`src/rtl/data_control_pkg.sv`:
```
// Shared opcode, ALU-op and control-word definitions for the data_control decode stage.
package data_control_pkg;

  localparam logic [3:0] OP_NOP  = 4'h0;
  localparam logic [3:0] OP_ADD  = 4'h1;
  localparam logic [3:0] OP_SUB  = 4'h2;
  localparam logic [3:0] OP_AND  = 4'h3;
  localparam logic [3:0] OP_OR   = 4'h4;
  localparam logic [3:0] OP_ADDI = 4'h5;
  localparam logic [3:0] OP_ANDI = 4'h6;
  localparam logic [3:0] OP_ORI  = 4'h7;
  localparam logic [3:0] OP_LW   = 4'h8;
  localparam logic [3:0] OP_SW   = 4'h9;
  localparam logic [3:0] OP_BEQ  = 4'hA;
  localparam logic [3:0] OP_JMP  = 4'hB;
  localparam logic [3:0] OP_HLT  = 4'hF;

  localparam logic [1:0] ALU_ADD = 2'b00;
  localparam logic [1:0] ALU_SUB = 2'b01;
  localparam logic [1:0] ALU_AND = 2'b10;
  localparam logic [1:0] ALU_OR  = 2'b11;

  localparam int CP_REG_WR      = 8;
  localparam int CP_MEM_RD      = 7;
  localparam int CP_MEM_WR      = 6;
  localparam int CP_MEM_TO_REG  = 5;
  localparam int CP_ALU_SRC_IMM = 4;
  localparam int CP_REG_DST_RD  = 3;
  localparam int CP_BRANCH      = 2;
  localparam int CP_JUMP        = 1;
  localparam int CP_HALT        = 0;

  typedef logic [8:0] ctrl_word_t;

  localparam ctrl_word_t CW_NOP  = 9'b000000000;
  localparam ctrl_word_t CW_HALT = 9'b000000001;

  // Builds a control word from its individual fields.
  function automatic ctrl_word_t make_ctrl(
    input logic reg_wr, input logic mem_rd, input logic mem_wr,
    input logic mem_to_reg, input logic alu_src_imm, input logic reg_dst_rd,
    input logic branch, input logic jump, input logic halt
  );
    ctrl_word_t w;
    w                 = CW_NOP;
    w[CP_REG_WR]      = reg_wr;
    w[CP_MEM_RD]      = mem_rd;
    w[CP_MEM_WR]      = mem_wr;
    w[CP_MEM_TO_REG]  = mem_to_reg;
    w[CP_ALU_SRC_IMM] = alu_src_imm;
    w[CP_REG_DST_RD]  = reg_dst_rd;
    w[CP_BRANCH]      = branch;
    w[CP_JUMP]        = jump;
    w[CP_HALT]        = halt;
    return w;
  endfunction

endpackage

```
`src/rtl/data_control_decode.sv`:
```
// Combinational opcode decoder producing the control word and ALU select.
module data_control_decode
  import data_control_pkg::*;
(
  input  logic [3:0] opcode,
  output ctrl_word_t ctrl_word,
  output logic [1:0] alu_op
);

  // Opcode to control word / ALU select table; reserved opcodes act as NOP.
  always_comb begin
    ctrl_word = CW_NOP;
    alu_op    = ALU_ADD;
    case (opcode)
      OP_NOP: begin
        ctrl_word = CW_NOP;
        alu_op    = ALU_ADD;
      end
      OP_ADD: begin
        ctrl_word = make_ctrl(1'b1, 1'b0, 1'b0, 1'b0, 1'b0, 1'b1, 1'b0, 1'b0, 1'b0);
        alu_op    = ALU_ADD;
      end
      OP_SUB: begin
        ctrl_word = make_ctrl(1'b1, 1'b0, 1'b0, 1'b0, 1'b0, 1'b1, 1'b0, 1'b0, 1'b0);
        alu_op    = ALU_SUB;
      end
      OP_AND: begin
        ctrl_word = make_ctrl(1'b1, 1'b0, 1'b0, 1'b0, 1'b0, 1'b1, 1'b0, 1'b0, 1'b0);
        alu_op    = ALU_AND;
      end
      OP_OR: begin
        ctrl_word = make_ctrl(1'b1, 1'b0, 1'b0, 1'b0, 1'b0, 1'b1, 1'b0, 1'b0, 1'b0);
        alu_op    = ALU_OR;
      end
      OP_ADDI: begin
        ctrl_word = make_ctrl(1'b1, 1'b0, 1'b0, 1'b0, 1'b1, 1'b0, 1'b0, 1'b0, 1'b0);
        alu_op    = ALU_ADD;
      end
      OP_ANDI: begin
        ctrl_word = make_ctrl(1'b1, 1'b0, 1'b0, 1'b0, 1'b1, 1'b0, 1'b0, 1'b0, 1'b0);
        alu_op    = ALU_AND;
      end
      OP_ORI: begin
        ctrl_word = make_ctrl(1'b1, 1'b0, 1'b0, 1'b0, 1'b1, 1'b0, 1'b0, 1'b0, 1'b0);
        alu_op    = ALU_OR;
      end
      OP_LW: begin
        ctrl_word = make_ctrl(1'b1, 1'b1, 1'b0, 1'b1, 1'b1, 1'b0, 1'b0, 1'b0, 1'b0);
        alu_op    = ALU_ADD;
      end
      OP_SW: begin
        ctrl_word = make_ctrl(1'b0, 1'b0, 1'b1, 1'b0, 1'b1, 1'b0, 1'b0, 1'b0, 1'b0);
        alu_op    = ALU_ADD;
      end
      OP_BEQ: begin
        ctrl_word = make_ctrl(1'b0, 1'b0, 1'b0, 1'b0, 1'b0, 1'b0, 1'b1, 1'b0, 1'b0);
        alu_op    = ALU_SUB;
      end
      OP_JMP: begin
        ctrl_word = make_ctrl(1'b0, 1'b0, 1'b0, 1'b0, 1'b0, 1'b0, 1'b0, 1'b1, 1'b0);
        alu_op    = ALU_ADD;
      end
      OP_HLT: begin
        ctrl_word = CW_HALT;
        alu_op    = ALU_ADD;
      end
      default: begin
        ctrl_word = CW_NOP;
        alu_op    = ALU_ADD;
      end
    endcase
  end

endmodule

```
`src/rtl/data_control.sv`:
```
// Decode stage control register: one-cycle registered decode with a sticky halt.
module data_control
  import data_control_pkg::*;
(
  input  logic       clk,
  input  logic       rst,
  input  logic [3:0] OPcode,
  output logic [8:0] CONTROL_PIPE,
  output logic [1:0] ALU_OPcode
);

  ctrl_word_t dec_ctrl_s;
  logic [1:0] dec_alu_s;
  ctrl_word_t ctrl_r;
  logic [1:0] alu_r;
  logic       halt_r;

  data_control_decode u_decode (
    .opcode    (OPcode),
    .ctrl_word (dec_ctrl_s),
    .alu_op    (dec_alu_s)
  );

  // Output registers and halt flag; reset wins over any opcode, halt overrides decode.
  always_ff @(posedge clk) begin
    if (rst) begin
      ctrl_r <= CW_NOP;
      alu_r  <= ALU_ADD;
      halt_r <= 1'b0;
    end else if (halt_r) begin
      ctrl_r <= CW_HALT;
      alu_r  <= ALU_ADD;
      halt_r <= 1'b1;
    end else begin
      ctrl_r <= dec_ctrl_s;
      alu_r  <= dec_alu_s;
      halt_r <= (OPcode == OP_HLT);
    end
  end

  assign CONTROL_PIPE = ctrl_r;
  assign ALU_OPcode   = alu_r;

endmodule

```
`config.mk`:
```
export PLATFORM = asap7
export DESIGN_NAME = data_control
export DESIGN_NICKNAME = d
export VERILOG_FILES = /design/src/rtl/data_control_pkg.sv /design/src/rtl/data_control_decode.sv /design/src/rtl/data_control.sv
export SDC_FILE = /design/constraint.sdc
export NUM_CORES = 1
export LEC_CHECK = 0
export CORE_AREA = 1 1 5.1 5.3
export CORNER = TC
export CTS_CLUSTER_DIAMETER = 10
export DETAILED_ROUTE_END_ITERATION = 10
export DIE_AREA = 0 0 6.1 6.3
export DONT_BUFFER_PORTS = 1
export SETUP_SLACK_MARGIN = 20.0
export SLEW_MARGIN = 20
export SYNTH_ARGS = -nofsm -noshare
export SYNTH_HDL_FRONTEND = slang
export SYNTH_SLANG_ARGS = --single-unit
export TNS_END_PERCENT = 10
```
`constraint.sdc`:
```
# times in ps, capacitances in fF
create_clock -name clk -period 190 [get_ports clk]
set_clock_uncertainty 15 [all_clocks]
set_input_delay 19 -clock clk [delete_from_list [all_inputs] [get_ports clk]]
set_output_delay 19 -clock clk [all_outputs]
set_load 2 [all_outputs]
```
==> results.json, run 1 <==
{
  "result_of_the_run": "finished, final reports clean",
  "finalHoldWorstSlack_ps": 0.4529,
  "final_layout_size_suffix_gt1_share_pct": 40.63,
  "port_buffers": 0,
  "dpl_cell_area_um2": 7.100,
  "boundaryPins": 17,
  "regToRegEndpoint": "CONTROL_PIPE[3]$_SDFF_PP0_",
  "hold_viol": 0,
  "synth_simple_gate_area_share_pct": 27.92,
  "max_cap_violations": 0,
  "finish.cell_count_without_fillers": 94,
  "pin_count_of_the_biggest_net_entering_global_routing": 7,
  "place.detailed.instances": 81,
  "synth-adder-area-share_pct": 0,
  "clock_tree.buffer_depth": 2,
  "synth_comb_area_leader": "simple AND/OR/NAND/NOR gates",
  "synth_sequential_area_ratio_pct": 45.77,
  "initial_core_util_pct": 38.84,
  "timing.hold.worst_endpoint": "ALU_OPcode[1]$_SDFF_PP0_",
  "firstDrtPassIters": 2,
  "wirelength_um": 95,
  "synth_top_cells_by_area": "DFFHQNx1 46%, INVx1 9.6%, AND3x1 8.2%",
  "cts.sinks": 10,
  "layout.nets": 72,
  "drt_first_iter_violations": 13,
  "synth.largest_area_cell": "DFFHQNx1",
  "cts_root_buf": "BUFx2",
  "grt_first_pass_wirelength_um": 157,
  "ir_drop_worst_vdd_mv": 2.754,
  "design.die.area_um2": 38.43,
  "worstHoldPathType": "in -> reg",
  "grt_pass1_vias": 427,
  "via_per_inst": 4.426,
  "postCtsSetupRepairBufs": 0,
  "timing.final.setup_violations": 0,
  "critPathCaptureType": "register",
  "worst_hold_startpoint": "OPcode[3]",
  "syn-num-nets": 59,
  "cts.reportedPaths.clkPinSlew_ps": 17,
  "synthDistinctLibCells": 18,
  "route.detailed.drc": 0,
  "layout-area-overhead-vs-synth_pct": 26.55,
  "synth_cells": 53,
  "detail-route-antenna-nets": 0,
  "synth_compound_gate_area_share_pct": 9.840,
  "mappedNetlistArea_um2": 6.371,
  "finalCriticalPeriod_ps": 166.5,
  "cp.arrival_ps": 177,
  "design.core.area_um2": 16.40,
  "r2r_setup_slack_ps": 23,
  "route.vias.total": 416,
  "critical_setup_path_class": "reg -> reg",
  "slew-limit-headroom_pct": 82.89,
  "maxClockFrequency_mhz": 6004,
  "design_area_um2": 8.063,
  "worst_hold_path.num_cells": 3,
  "wl_per_cell_um": 1.011,
  "p_leak_nw": 6.250,
  "std_cell_rows": 15,
  "insertion_delay_ps": 38,
  "timing.final.crit_share_pct": 87.66,
  "timing.critical_path.required_ps": 201,
  "setup.worst_path.start_class": "register",
  "vertical_die_dimension_um": 6.300,
  "setup_tns_ps": 0,
  "numCtsBuffers": 3,
  "most-common-layout-cells": "13 x INVx1, 13 x BUFx2, 10 x DFFHQNx1",
  "placer_s_final_routability_congestion_estimate": 0.4874,
  "groute.usage.overall_pct": 3.406,
  "timing.final.max_slew_violations": 0,
  "synth.ff_latch_count": 10,
  "ys_warnings": 1,
  "post-route-worst-setup-slack_ps": 23.45,
  "placement.setup.worst_slack_ps": 21.73,
  "num_antenna_cells": 0,
  "power_density_mw_per_mm2": 14790,
  "post_synth_xor_area_fraction_pct": 2.746,
  "globalRouteOverflowTotal": 0,
  "crit_fanout": 6,
  "synth_largest_type_area_fraction_pct": 45.77,
  "worst-slew-pin-transition_ps": 54.77,
  "floorplan.die.width_um": 6.100,
  "syn_avg_cell_area_um2": 0.1202,
  "critical_path.reg2reg.startpoint": "CONTROL_PIPE[0]$_SDFF_PP0_",
  "hpwl_um": 73.80,
  "cts_tree": "done",
  "h-tree-depth": 1,
  "rsz_0062_raised_after_global_routing": "no",
  "worst-r2r-cell-count": 2
}
## synth_stat cells, drive strengths merged
cell     n
AND4     3
INV     16
OR5      1
XNOR2    1
AND3     7
NAND2    1
OR2      1
OR3      1
AND2     3
OA21     3
OA211    2
NOR2     1
BUF      2
AO21     1
DFFHQN  10
## final cells by class
| cell class | count | area [um2] |
|---|---|---|
| well taps | 30 | 0.8748 |
| multi-input cells | 25 | 2.581 |
| flip-flops and latches | 10 | 2.916 |
| inverters | 16 | 0.7436 |
| fillers | 95 | 8.340 |
| clock buffers | 3 | 0.2187 |
| repair buffers | 10 | 0.7290 |
## kinds of logic after synthesis
family,count (synthesis)
xor+xnor,1
buf+inv,18
flops,10
simple gates,18
compound gates,6
## repair_timing
action,in CTS,in global routing
hold endpoints to repair,10,0
setup endpoints to repair,1,1
resized for setup,1,0
hold buffers,10,0
cloned,0,0
pin swaps,0,2
## stage by stage
step	utilization, %	power, mW
CTS	49.16	0.1199
global placement	43.29	0.08173
detailed placement	43.29	0.08175
finish	49.16	0.1193
floorplan	-	0.08116
global route	49.16	0.1227
## registers in the layout (all words and copies together), names as in the netlist
name,flops
CONTROL_PIPE,8
ALU_OPcode,2
## power breakdown
group          total [mW]  switching, mW  internal [mW]
registers          0.0662       0.000945         0.0653
logic              0.0185        0.00949        0.00906
clock network      0.0345         0.0183         0.0162
## worst max-delay path: stages (launching register included)
cell and delay (ps):
DFFHQNx1 72, AND2x2 34, AND4x1 31
## worst max-delay path by stage
| stage | to | depth (start not counted) | slack, ps | from |
|---|---|---|---|---|
| finish | CONTROL_PIPE[3]$_SDFF_PP0_ | 2 | 23 | CONTROL_PIPE[0]$_SDFF_PP0_ |
| global route | CONTROL_PIPE[3]$_SDFF_PP0_ | 2 | 20 | CONTROL_PIPE[0]$_SDFF_PP0_ |
| detailed placement | CONTROL_PIPE[6]$_SDFF_PP0_ | 3 | 22 | CONTROL_PIPE[0]$_SDFF_PP0_ |
| CTS | CONTROL_PIPE[6]$_SDFF_PP0_ | 3 | 23 | CONTROL_PIPE[0]$_SDFF_PP0_ |
| floorplan | CONTROL_PIPE[6]$_SDFF_PP0_ | 3 | 24 | CONTROL_PIPE[0]$_SDFF_PP0_ |
| global placement | CONTROL_PIPE[6]$_SDFF_PP0_ | 3 | 23 | CONTROL_PIPE[0]$_SDFF_PP0_ |
## routing by layer
layer,global-route usage (%),vias to the layer above,routed length [um]
M1,-,186,-
M2,5.231,191,32
M3,6.103,28,39
M4,2.294,11,14
M5,3.373,0,8
M6,0,0,0
M7,0,-,0
No activity file was read; power rests on OpenSTA's default activity.
==> run 2, diff against run 1 <==
--- a/config.mk
+++ b/config.mk
@@ -11,9 +11,13 @@
 export DETAILED_ROUTE_END_ITERATION = 10
 export DIE_AREA = 0 0 6.1 6.3
 export DONT_BUFFER_PORTS = 1
+export PLACE_DENSITY = 0.65
 export SETUP_SLACK_MARGIN = 20.0
+export SKIP_CTS_REPAIR_TIMING = 1
 export SLEW_MARGIN = 20
 export SYNTH_ARGS = -nofsm -noshare
 export SYNTH_HDL_FRONTEND = slang
+export SYNTH_HIERARCHICAL = 1
+export SYNTH_MINIMUM_KEEP_SIZE = 0
 export SYNTH_SLANG_ARGS = --single-unit
 export TNS_END_PERCENT = 10
==> results.json, run 2 <==
{
  "yosys.cell_count.top_type": "INVx1",
  "std_cell_rows": 15,
  "critPathCaptureType": "register",
  "power.sequential.fraction_pct": 53.1,
  "wp_buf_inv": 1,
  "synth_top_cells_by_area": "DFFHQNx1 45%, AND3x2 10%, AND3x1 10%",
  "max_cap_violations": 0,
  "share_comb_of_total_power_pct": 13.7,
  "layout-area-overhead-vs-synth_pct": 18.77,
  "slew-limit-headroom_pct": 75.91,
  "worstHoldPathType": "in -> reg",
  "layout.nets": 81,
  "clockPowerShare_pct": 33.2,
  "gr-usage-m4_pct": 2.064,
  "firstDrtPassIters": 2,
  "crit_fanout": 11,
  "route.vias.total": 480,
  "grt_util_m3_pct": 5.045,
  "timing.critical_path.slowest_stage_cell": "DFFHQNx1",
  "number_of_fillers_in_the_final_layout": 93,
  "switching_share_pct": 23.39,
  "cts_root_buf": "BUFx2",
  "wl_per_cell_um": 1.010,
  "ys_warnings": 33,
  "synth_cells": 64,
  "port_buffers": 0,
  "finalCriticalPeriod_ps": 156.4,
  "synthDistinctLibCells": 18,
  "p_leak_nw": 7.661,
  "cp.arrival_ps": 173,
  "final_layout_size_suffix_gt1_share_pct": 44.59,
  "post-route-worst-setup-slack_ps": 33.60,
  "insertion_delay_ps": 40,
  "placer_s_final_routability_congestion_estimate": 0.4788,
  "cts_tree": "done",
  "m2Wirelength_um": 39,
  "timing.critical_path.required_ps": 206,
  "result_of_the_run": "finished, final reports clean",
  "grt-busiest-layer": "M2",
  "worst-slew-pin-transition_ps": 77.10,
  "critical_path_cell_sequence": "INVx1, OA21x2",
  "clock_tree.buffer_depth": 2,
  "synth.ff_latch_count": 12,
  "route.detailed.drc": 0,
  "most-common-layout-cells": "15 x INVx1, 12 x DFFHQNx1, 12 x BUFx2",
  "groute.usage.overall_pct": 3.349,
  "synth.largest_area_cell": "DFFHQNx1",
  "syn-num-nets": 70,
  "cts.reportedPaths.clkPinSlew_ps": 22,
  "floorplan.die.width_um": 6.100,
  "route.m3.wl_um": 43,
  "netlist_top_cells_count": "15 x INVx1, 12 x DFFHQNx1, 9 x AND3x1, 8 x AND3x2",
  "largest_register_ffs": 9,
  "power.net_switching_mw": 0.03475,
  "num_antenna_cells": 0,
  "timing.final.setup_violations": 0,
  "wirelength_um": 105,
  "dominantRegCellSynth": "DFFHQNx1",
  "finalHoldWorstSlack_ps": 3.202,
  "grt_pass1_vias": 411,
  "h-tree-depth": 1,
  "place.detailed.instances": 91,
  "finish.cell_count_without_fillers": 104,
  "timing.final.max_slew_violations": 0,
  "hold_viol": 0,
  "synth_sequential_area_ratio_pct": 44.61,
  "setup.worst_path.start_class": "register",
  "m4_length_um": 16,
  "critical_path.max_stage_delay_ps": 82,
  "setup_tns_ps": 0,
  "maxClockFrequency_mhz": 6394,
  "design.die.area_um2": 38.43,
  "cts.sinks": 12,
  "intPower_mw": 0.1138,
  "final_core_utilization_pct": 56.80,
  "timing.final.crit_share_pct": 82.31,
  "initial_core_util_pct": 47.82,
  "via_per_inst": 4.615,
  "power_density_mw_per_mm2": 15950,
  "design.core.area_um2": 16.40,
  "rsz_0062_raised_after_global_routing": "no",
  "critical_setup_path_class": "reg -> reg",
  "ir_drop_worst_vdd_mv": 4.085,
  "vertical_die_dimension_um": 6.300,
  "final_common_cell": "INVx1",
  "gr_util_m2_pct": 6.783,
  "syn_avg_cell_area_um2": 0.1226,
  "grt_first_pass_wirelength_um": 163,
  "hpwl_um": 80.80,
  "drt_first_iter_violations": 4,
  "placement.setup.worst_slack_ps": 31.96,
  "boundaryPins": 17,
  "pin_count_of_the_biggest_net_entering_global_routing": 13,
  "cp_top_family": "flip-flops",
  "globalRouteOverflowTotal": 0,
  "mappedNetlistArea_um2": 7.844,
  "numCtsBuffers": 3,
  "async_flop_share_pct": 0,
  "synth_largest_type_area_fraction_pct": 44.61,
  "detail-route-antenna-nets": 0
}
-- run 2: layout make-up --
class                   count  area [um2]  area share, %
clock buffers               4      0.3353          3.599
repair buffers              9      0.6561          7.042
well taps                  30      0.8748          9.390
multi-input cells          32       3.149          33.80
inverters                  17      0.8019          8.607
flip-flops and latches     12       3.499          37.56
-- run 2: logic make-up after synthesis --
kind of cell	synth area share, %
buffers and inverters	15.24
AO/OA/AOI/OAI	7.807
flip-flops	44.61
XOR/XNOR	2.045
AND/OR/NAND/NOR	30.30
-- run 2: power groups by stage --
| stage | combinational (mW) | clock [mW] | sequential [mW] |
|---|---|---|---|
| global placement | 0.0160 | 0 | 0.0819 |
| detailed placement | 0.0160 | 0 | 0.0819 |
| floorplan | 0.0172 | 0 | 0.0814 |
| finish | 0.0204 | 0.0493 | 0.0789 |
| CTS | 0.0160 | 0.0500 | 0.0789 |
| global route | 0.0212 | 0.0518 | 0.0790 |
-- run 2: per-layer routing --
metal | vias to the layer above | share of wire (%)
M7 | - | 0
M6 | 0 | 0
M5 | 0 | 4.8
M4 | 7 | 15
M3 | 30 | 41
M2 | 224 | 37
M1 | 219 | -
-- run 2: per-stage QoR --
step / power, mW / area [um2]
final: 0.1486 / 9.317
after floorplan: 0.09852 / 7.844
after global routing: 0.1521 / 9.317
after detailed placement: 0.09793 / 8.325
after global placement: 0.09788 / 8.325
after CTS: 0.1449 / 8.661
-- run 2: worst min-delay path, delay by kind of cell --
family / cells / cell delay (ps)
buffers and inverters: 1 / 20
AND/OR/NAND/NOR: 2 / 34
-- run 2: path summary, 6_finish.rpt --
kind	slack, ps	endpoint	startpoint	cells past startpoint
max	34	CONTROL_PIPE[0]$_SDFF_PP0_	halt_r$_SDFF_PP0_	2
min	3	CONTROL_PIPE[6]$_SDFF_PP0_	OPcode[0]	3
max reg2reg	34	CONTROL_PIPE[0]$_SDFF_PP0_	halt_r$_SDFF_PP0_	2
min reg2reg	64	CONTROL_PIPE[4]$_SDFF_PP0_	halt_r$_SDFF_PP0_	1
==> run 3, diff against run 2 <==
==> constraint.sdc (replaced) <==
# times in ps, capacitances in fF
create_clock -name clk -period 150 [get_ports clk]
set_clock_uncertainty 15 [all_clocks]
set_input_delay 15 -clock clk [delete_from_list [all_inputs] [get_ports clk]]
set_output_delay 15 -clock clk [all_outputs]
set_load 2 [all_outputs]
==> results.json, run 3 (synthesis results as in run 2) <==
{
  "power_consumption_mw": 0.1842,
  "hold_viol": 12,
  "insertion_delay_ps": 40,
  "port_buffers": 0,
  "cts.sinks": 12,
  "num_antenna_cells": 0,
  "timing.critical_path.slowest_stage_cell": "DFFHQNx1",
  "timing.final.crit_share_pct": 93.42,
  "wirelength_um": 103,
  "post-route-worst-setup-slack_ps": 9.869,
  "r2r_setup_slack_ps": 10,
  "design.core.area_um2": 16.40,
  "layout-area-overhead-vs-synth_pct": 13.76,
  "worst-slew-pin-transition_ps": 31.42,
  "timing.final.max_slew_violations": 0,
  "layout.nets": 74,
  "detail-route-antenna-nets": 0,
  "wl_per_cell_um": 1.062,
  "critical_path.reg2reg.startpoint": "halt_r$_SDFF_PP0_",
  "std_cell_rows": 15,
  "finish.cell_count_without_fillers": 97,
  "via_per_inst": 4.866,
  "timing.hold.worst_endpoint": "CONTROL_PIPE[4]$_SDFF_PP0_",
  "h-tree-depth": 1,
  "route.vias.total": 472,
  "critical_path.max_stage_delay_ps": 61,
  "crit_fanout": 6,
  "cts.reportedPaths.clkPinSlew_ps": 22,
  "grt_pass1_vias": 447,
  "design.die.area_um2": 38.43,
  "boundaryPins": 17,
  "timing.final.setup_violations": 0,
  "setup.worst_path.start_class": "register",
  "timing.critical_path.required_ps": 164,
  "largest_register_ffs": 9,
  "slew-limit-headroom_pct": 90.18,
  "numCtsBuffers": 3,
  "setup_tns_ps": 0,
  "floorplan.die.width_um": 6.100,
  "worst_hold_startpoint": "rst",
  "most-common-layout-cells": "14 x INVx1, 12 x DFFHQNx1, 9 x AND3x1",
  "pin_count_of_the_biggest_net_entering_global_routing": 13,
  "clock_tree.buffer_depth": 2,
  "result_of_the_run": "finished, violations left",
  "ir_drop_worst_vdd_mv": 4.418,
  "maxClockFrequency_mhz": 7136,
  "regToRegEndpoint": "CONTROL_PIPE[6]$_SDFF_PP0_",
  "placer_s_final_routability_congestion_estimate": 0.4836,
  "finalCriticalPeriod_ps": 140.1,
  "finalHoldWorstSlack_ps": -29.75,
  "placement.setup.worst_slack_ps": 5.366,
  "globalRouteOverflowTotal": 0,
  "route.detailed.drc": 0,
  "power_density_mw_per_mm2": 20650,
  "max_cap_violations": 0,
  "critical_path_cell_sequence": "BUFx6f, AND3x2",
  "grt_first_pass_wirelength_um": 172,
  "critPathCaptureType": "register",
  "failed_checks": "hold timing",
  "p_leak_nw": 7.543,
  "groute.usage.overall_pct": 3.483,
  "rsz_0062_raised_after_global_routing": "yes",
  "worstHoldPathType": "in -> reg",
  "critical_setup_path_class": "reg -> reg",
  "cts_tree": "done",
  "place.detailed.instances": 92,
  "final_common_cell": "INVx1",
  "cp.arrival_ps": 154,
  "final_layout_size_suffix_gt1_share_pct": 40.30,
  "cts_root_buf": "BUFx2",
  "initial_core_util_pct": 47.82,
  "worst_hold_path.num_cells": 2,
  "vertical_die_dimension_um": 6.300,
  "hpwl_um": 82.10,
  "firstDrtPassIters": 1,
  "worst-r2r-cell-count": 2,
  "drt_first_iter_violations": 0
}
## run 3: changes by cell type in the layout (fill, tap and decap cells not counted), sizes merged
cell / delta
BUF: -7
## run 3: final cells by class
cell class              instances  area, um2
flip-flops and latches         12      3.499
fillers                       105      7.480
well taps                      30     0.8748
repair buffers                  2     0.2333
multi-input cells              32      3.149
clock buffers                   4     0.3353
inverters                      17     0.8311
## run 3: where the power goes
part / switching, mW / internal, mW / total (mW)
Clock: 0.0302 / 0.0326 / 0.0628
Sequential: 0.00103 / 0.0983 / 0.0994
Combinational: 0.0103 / 0.0117 / 0.0220
## run 3: how the worst max path moves through the flow
| stage | start | endpoint | slack, ps | cells after the start |
|---|---|---|---|---|
| floorplan | halt_r$_SDFF_PP0_ | ALU_OPcode[0]$_SDFF_PP0_ | 9 | 2 |
| detailed placement | OPcode[2] | CONTROL_PIPE[6]$_SDFF_PP0_ | 5 | 4 |
| CTS | halt_r$_SDFF_PP0_ | halt_r$_SDFF_PP0_ | 10 | 3 |
| global route | halt_r$_SDFF_PP0_ | CONTROL_PIPE[6]$_SDFF_PP0_ | 6 | 2 |
| finish | halt_r$_SDFF_PP0_ | CONTROL_PIPE[6]$_SDFF_PP0_ | 10 | 2 |
| global placement | OPcode[2] | CONTROL_PIPE[6]$_SDFF_PP0_ | 6 | 4 |
## run 3: layer usage
metal,vias up,wire (um),global-route usage (%)
M1,205,-,-
M2,233,40,7.495
M3,29,41,5.126
M7,-,0,0
M6,0,0,0
M5,0,5,2.612
M4,5,17,2.408
## run 3: critical path, delay by kind of cell (launching register included)
family                 cells  cell delay, ps
and+or+nand+nor            1              27
buffers and inverters      1              25
DFF                        1              61
## run 3: through the flow
stage	instance area (um2)	utilization, %
6_report	8.923	54.40
5_1_grt	8.923	54.40
4_1_cts	8.806	53.69
3_5_place_dp	8.471	51.64
3_3_place_gp	8.471	51.64
2_1_floorplan	7.873	-
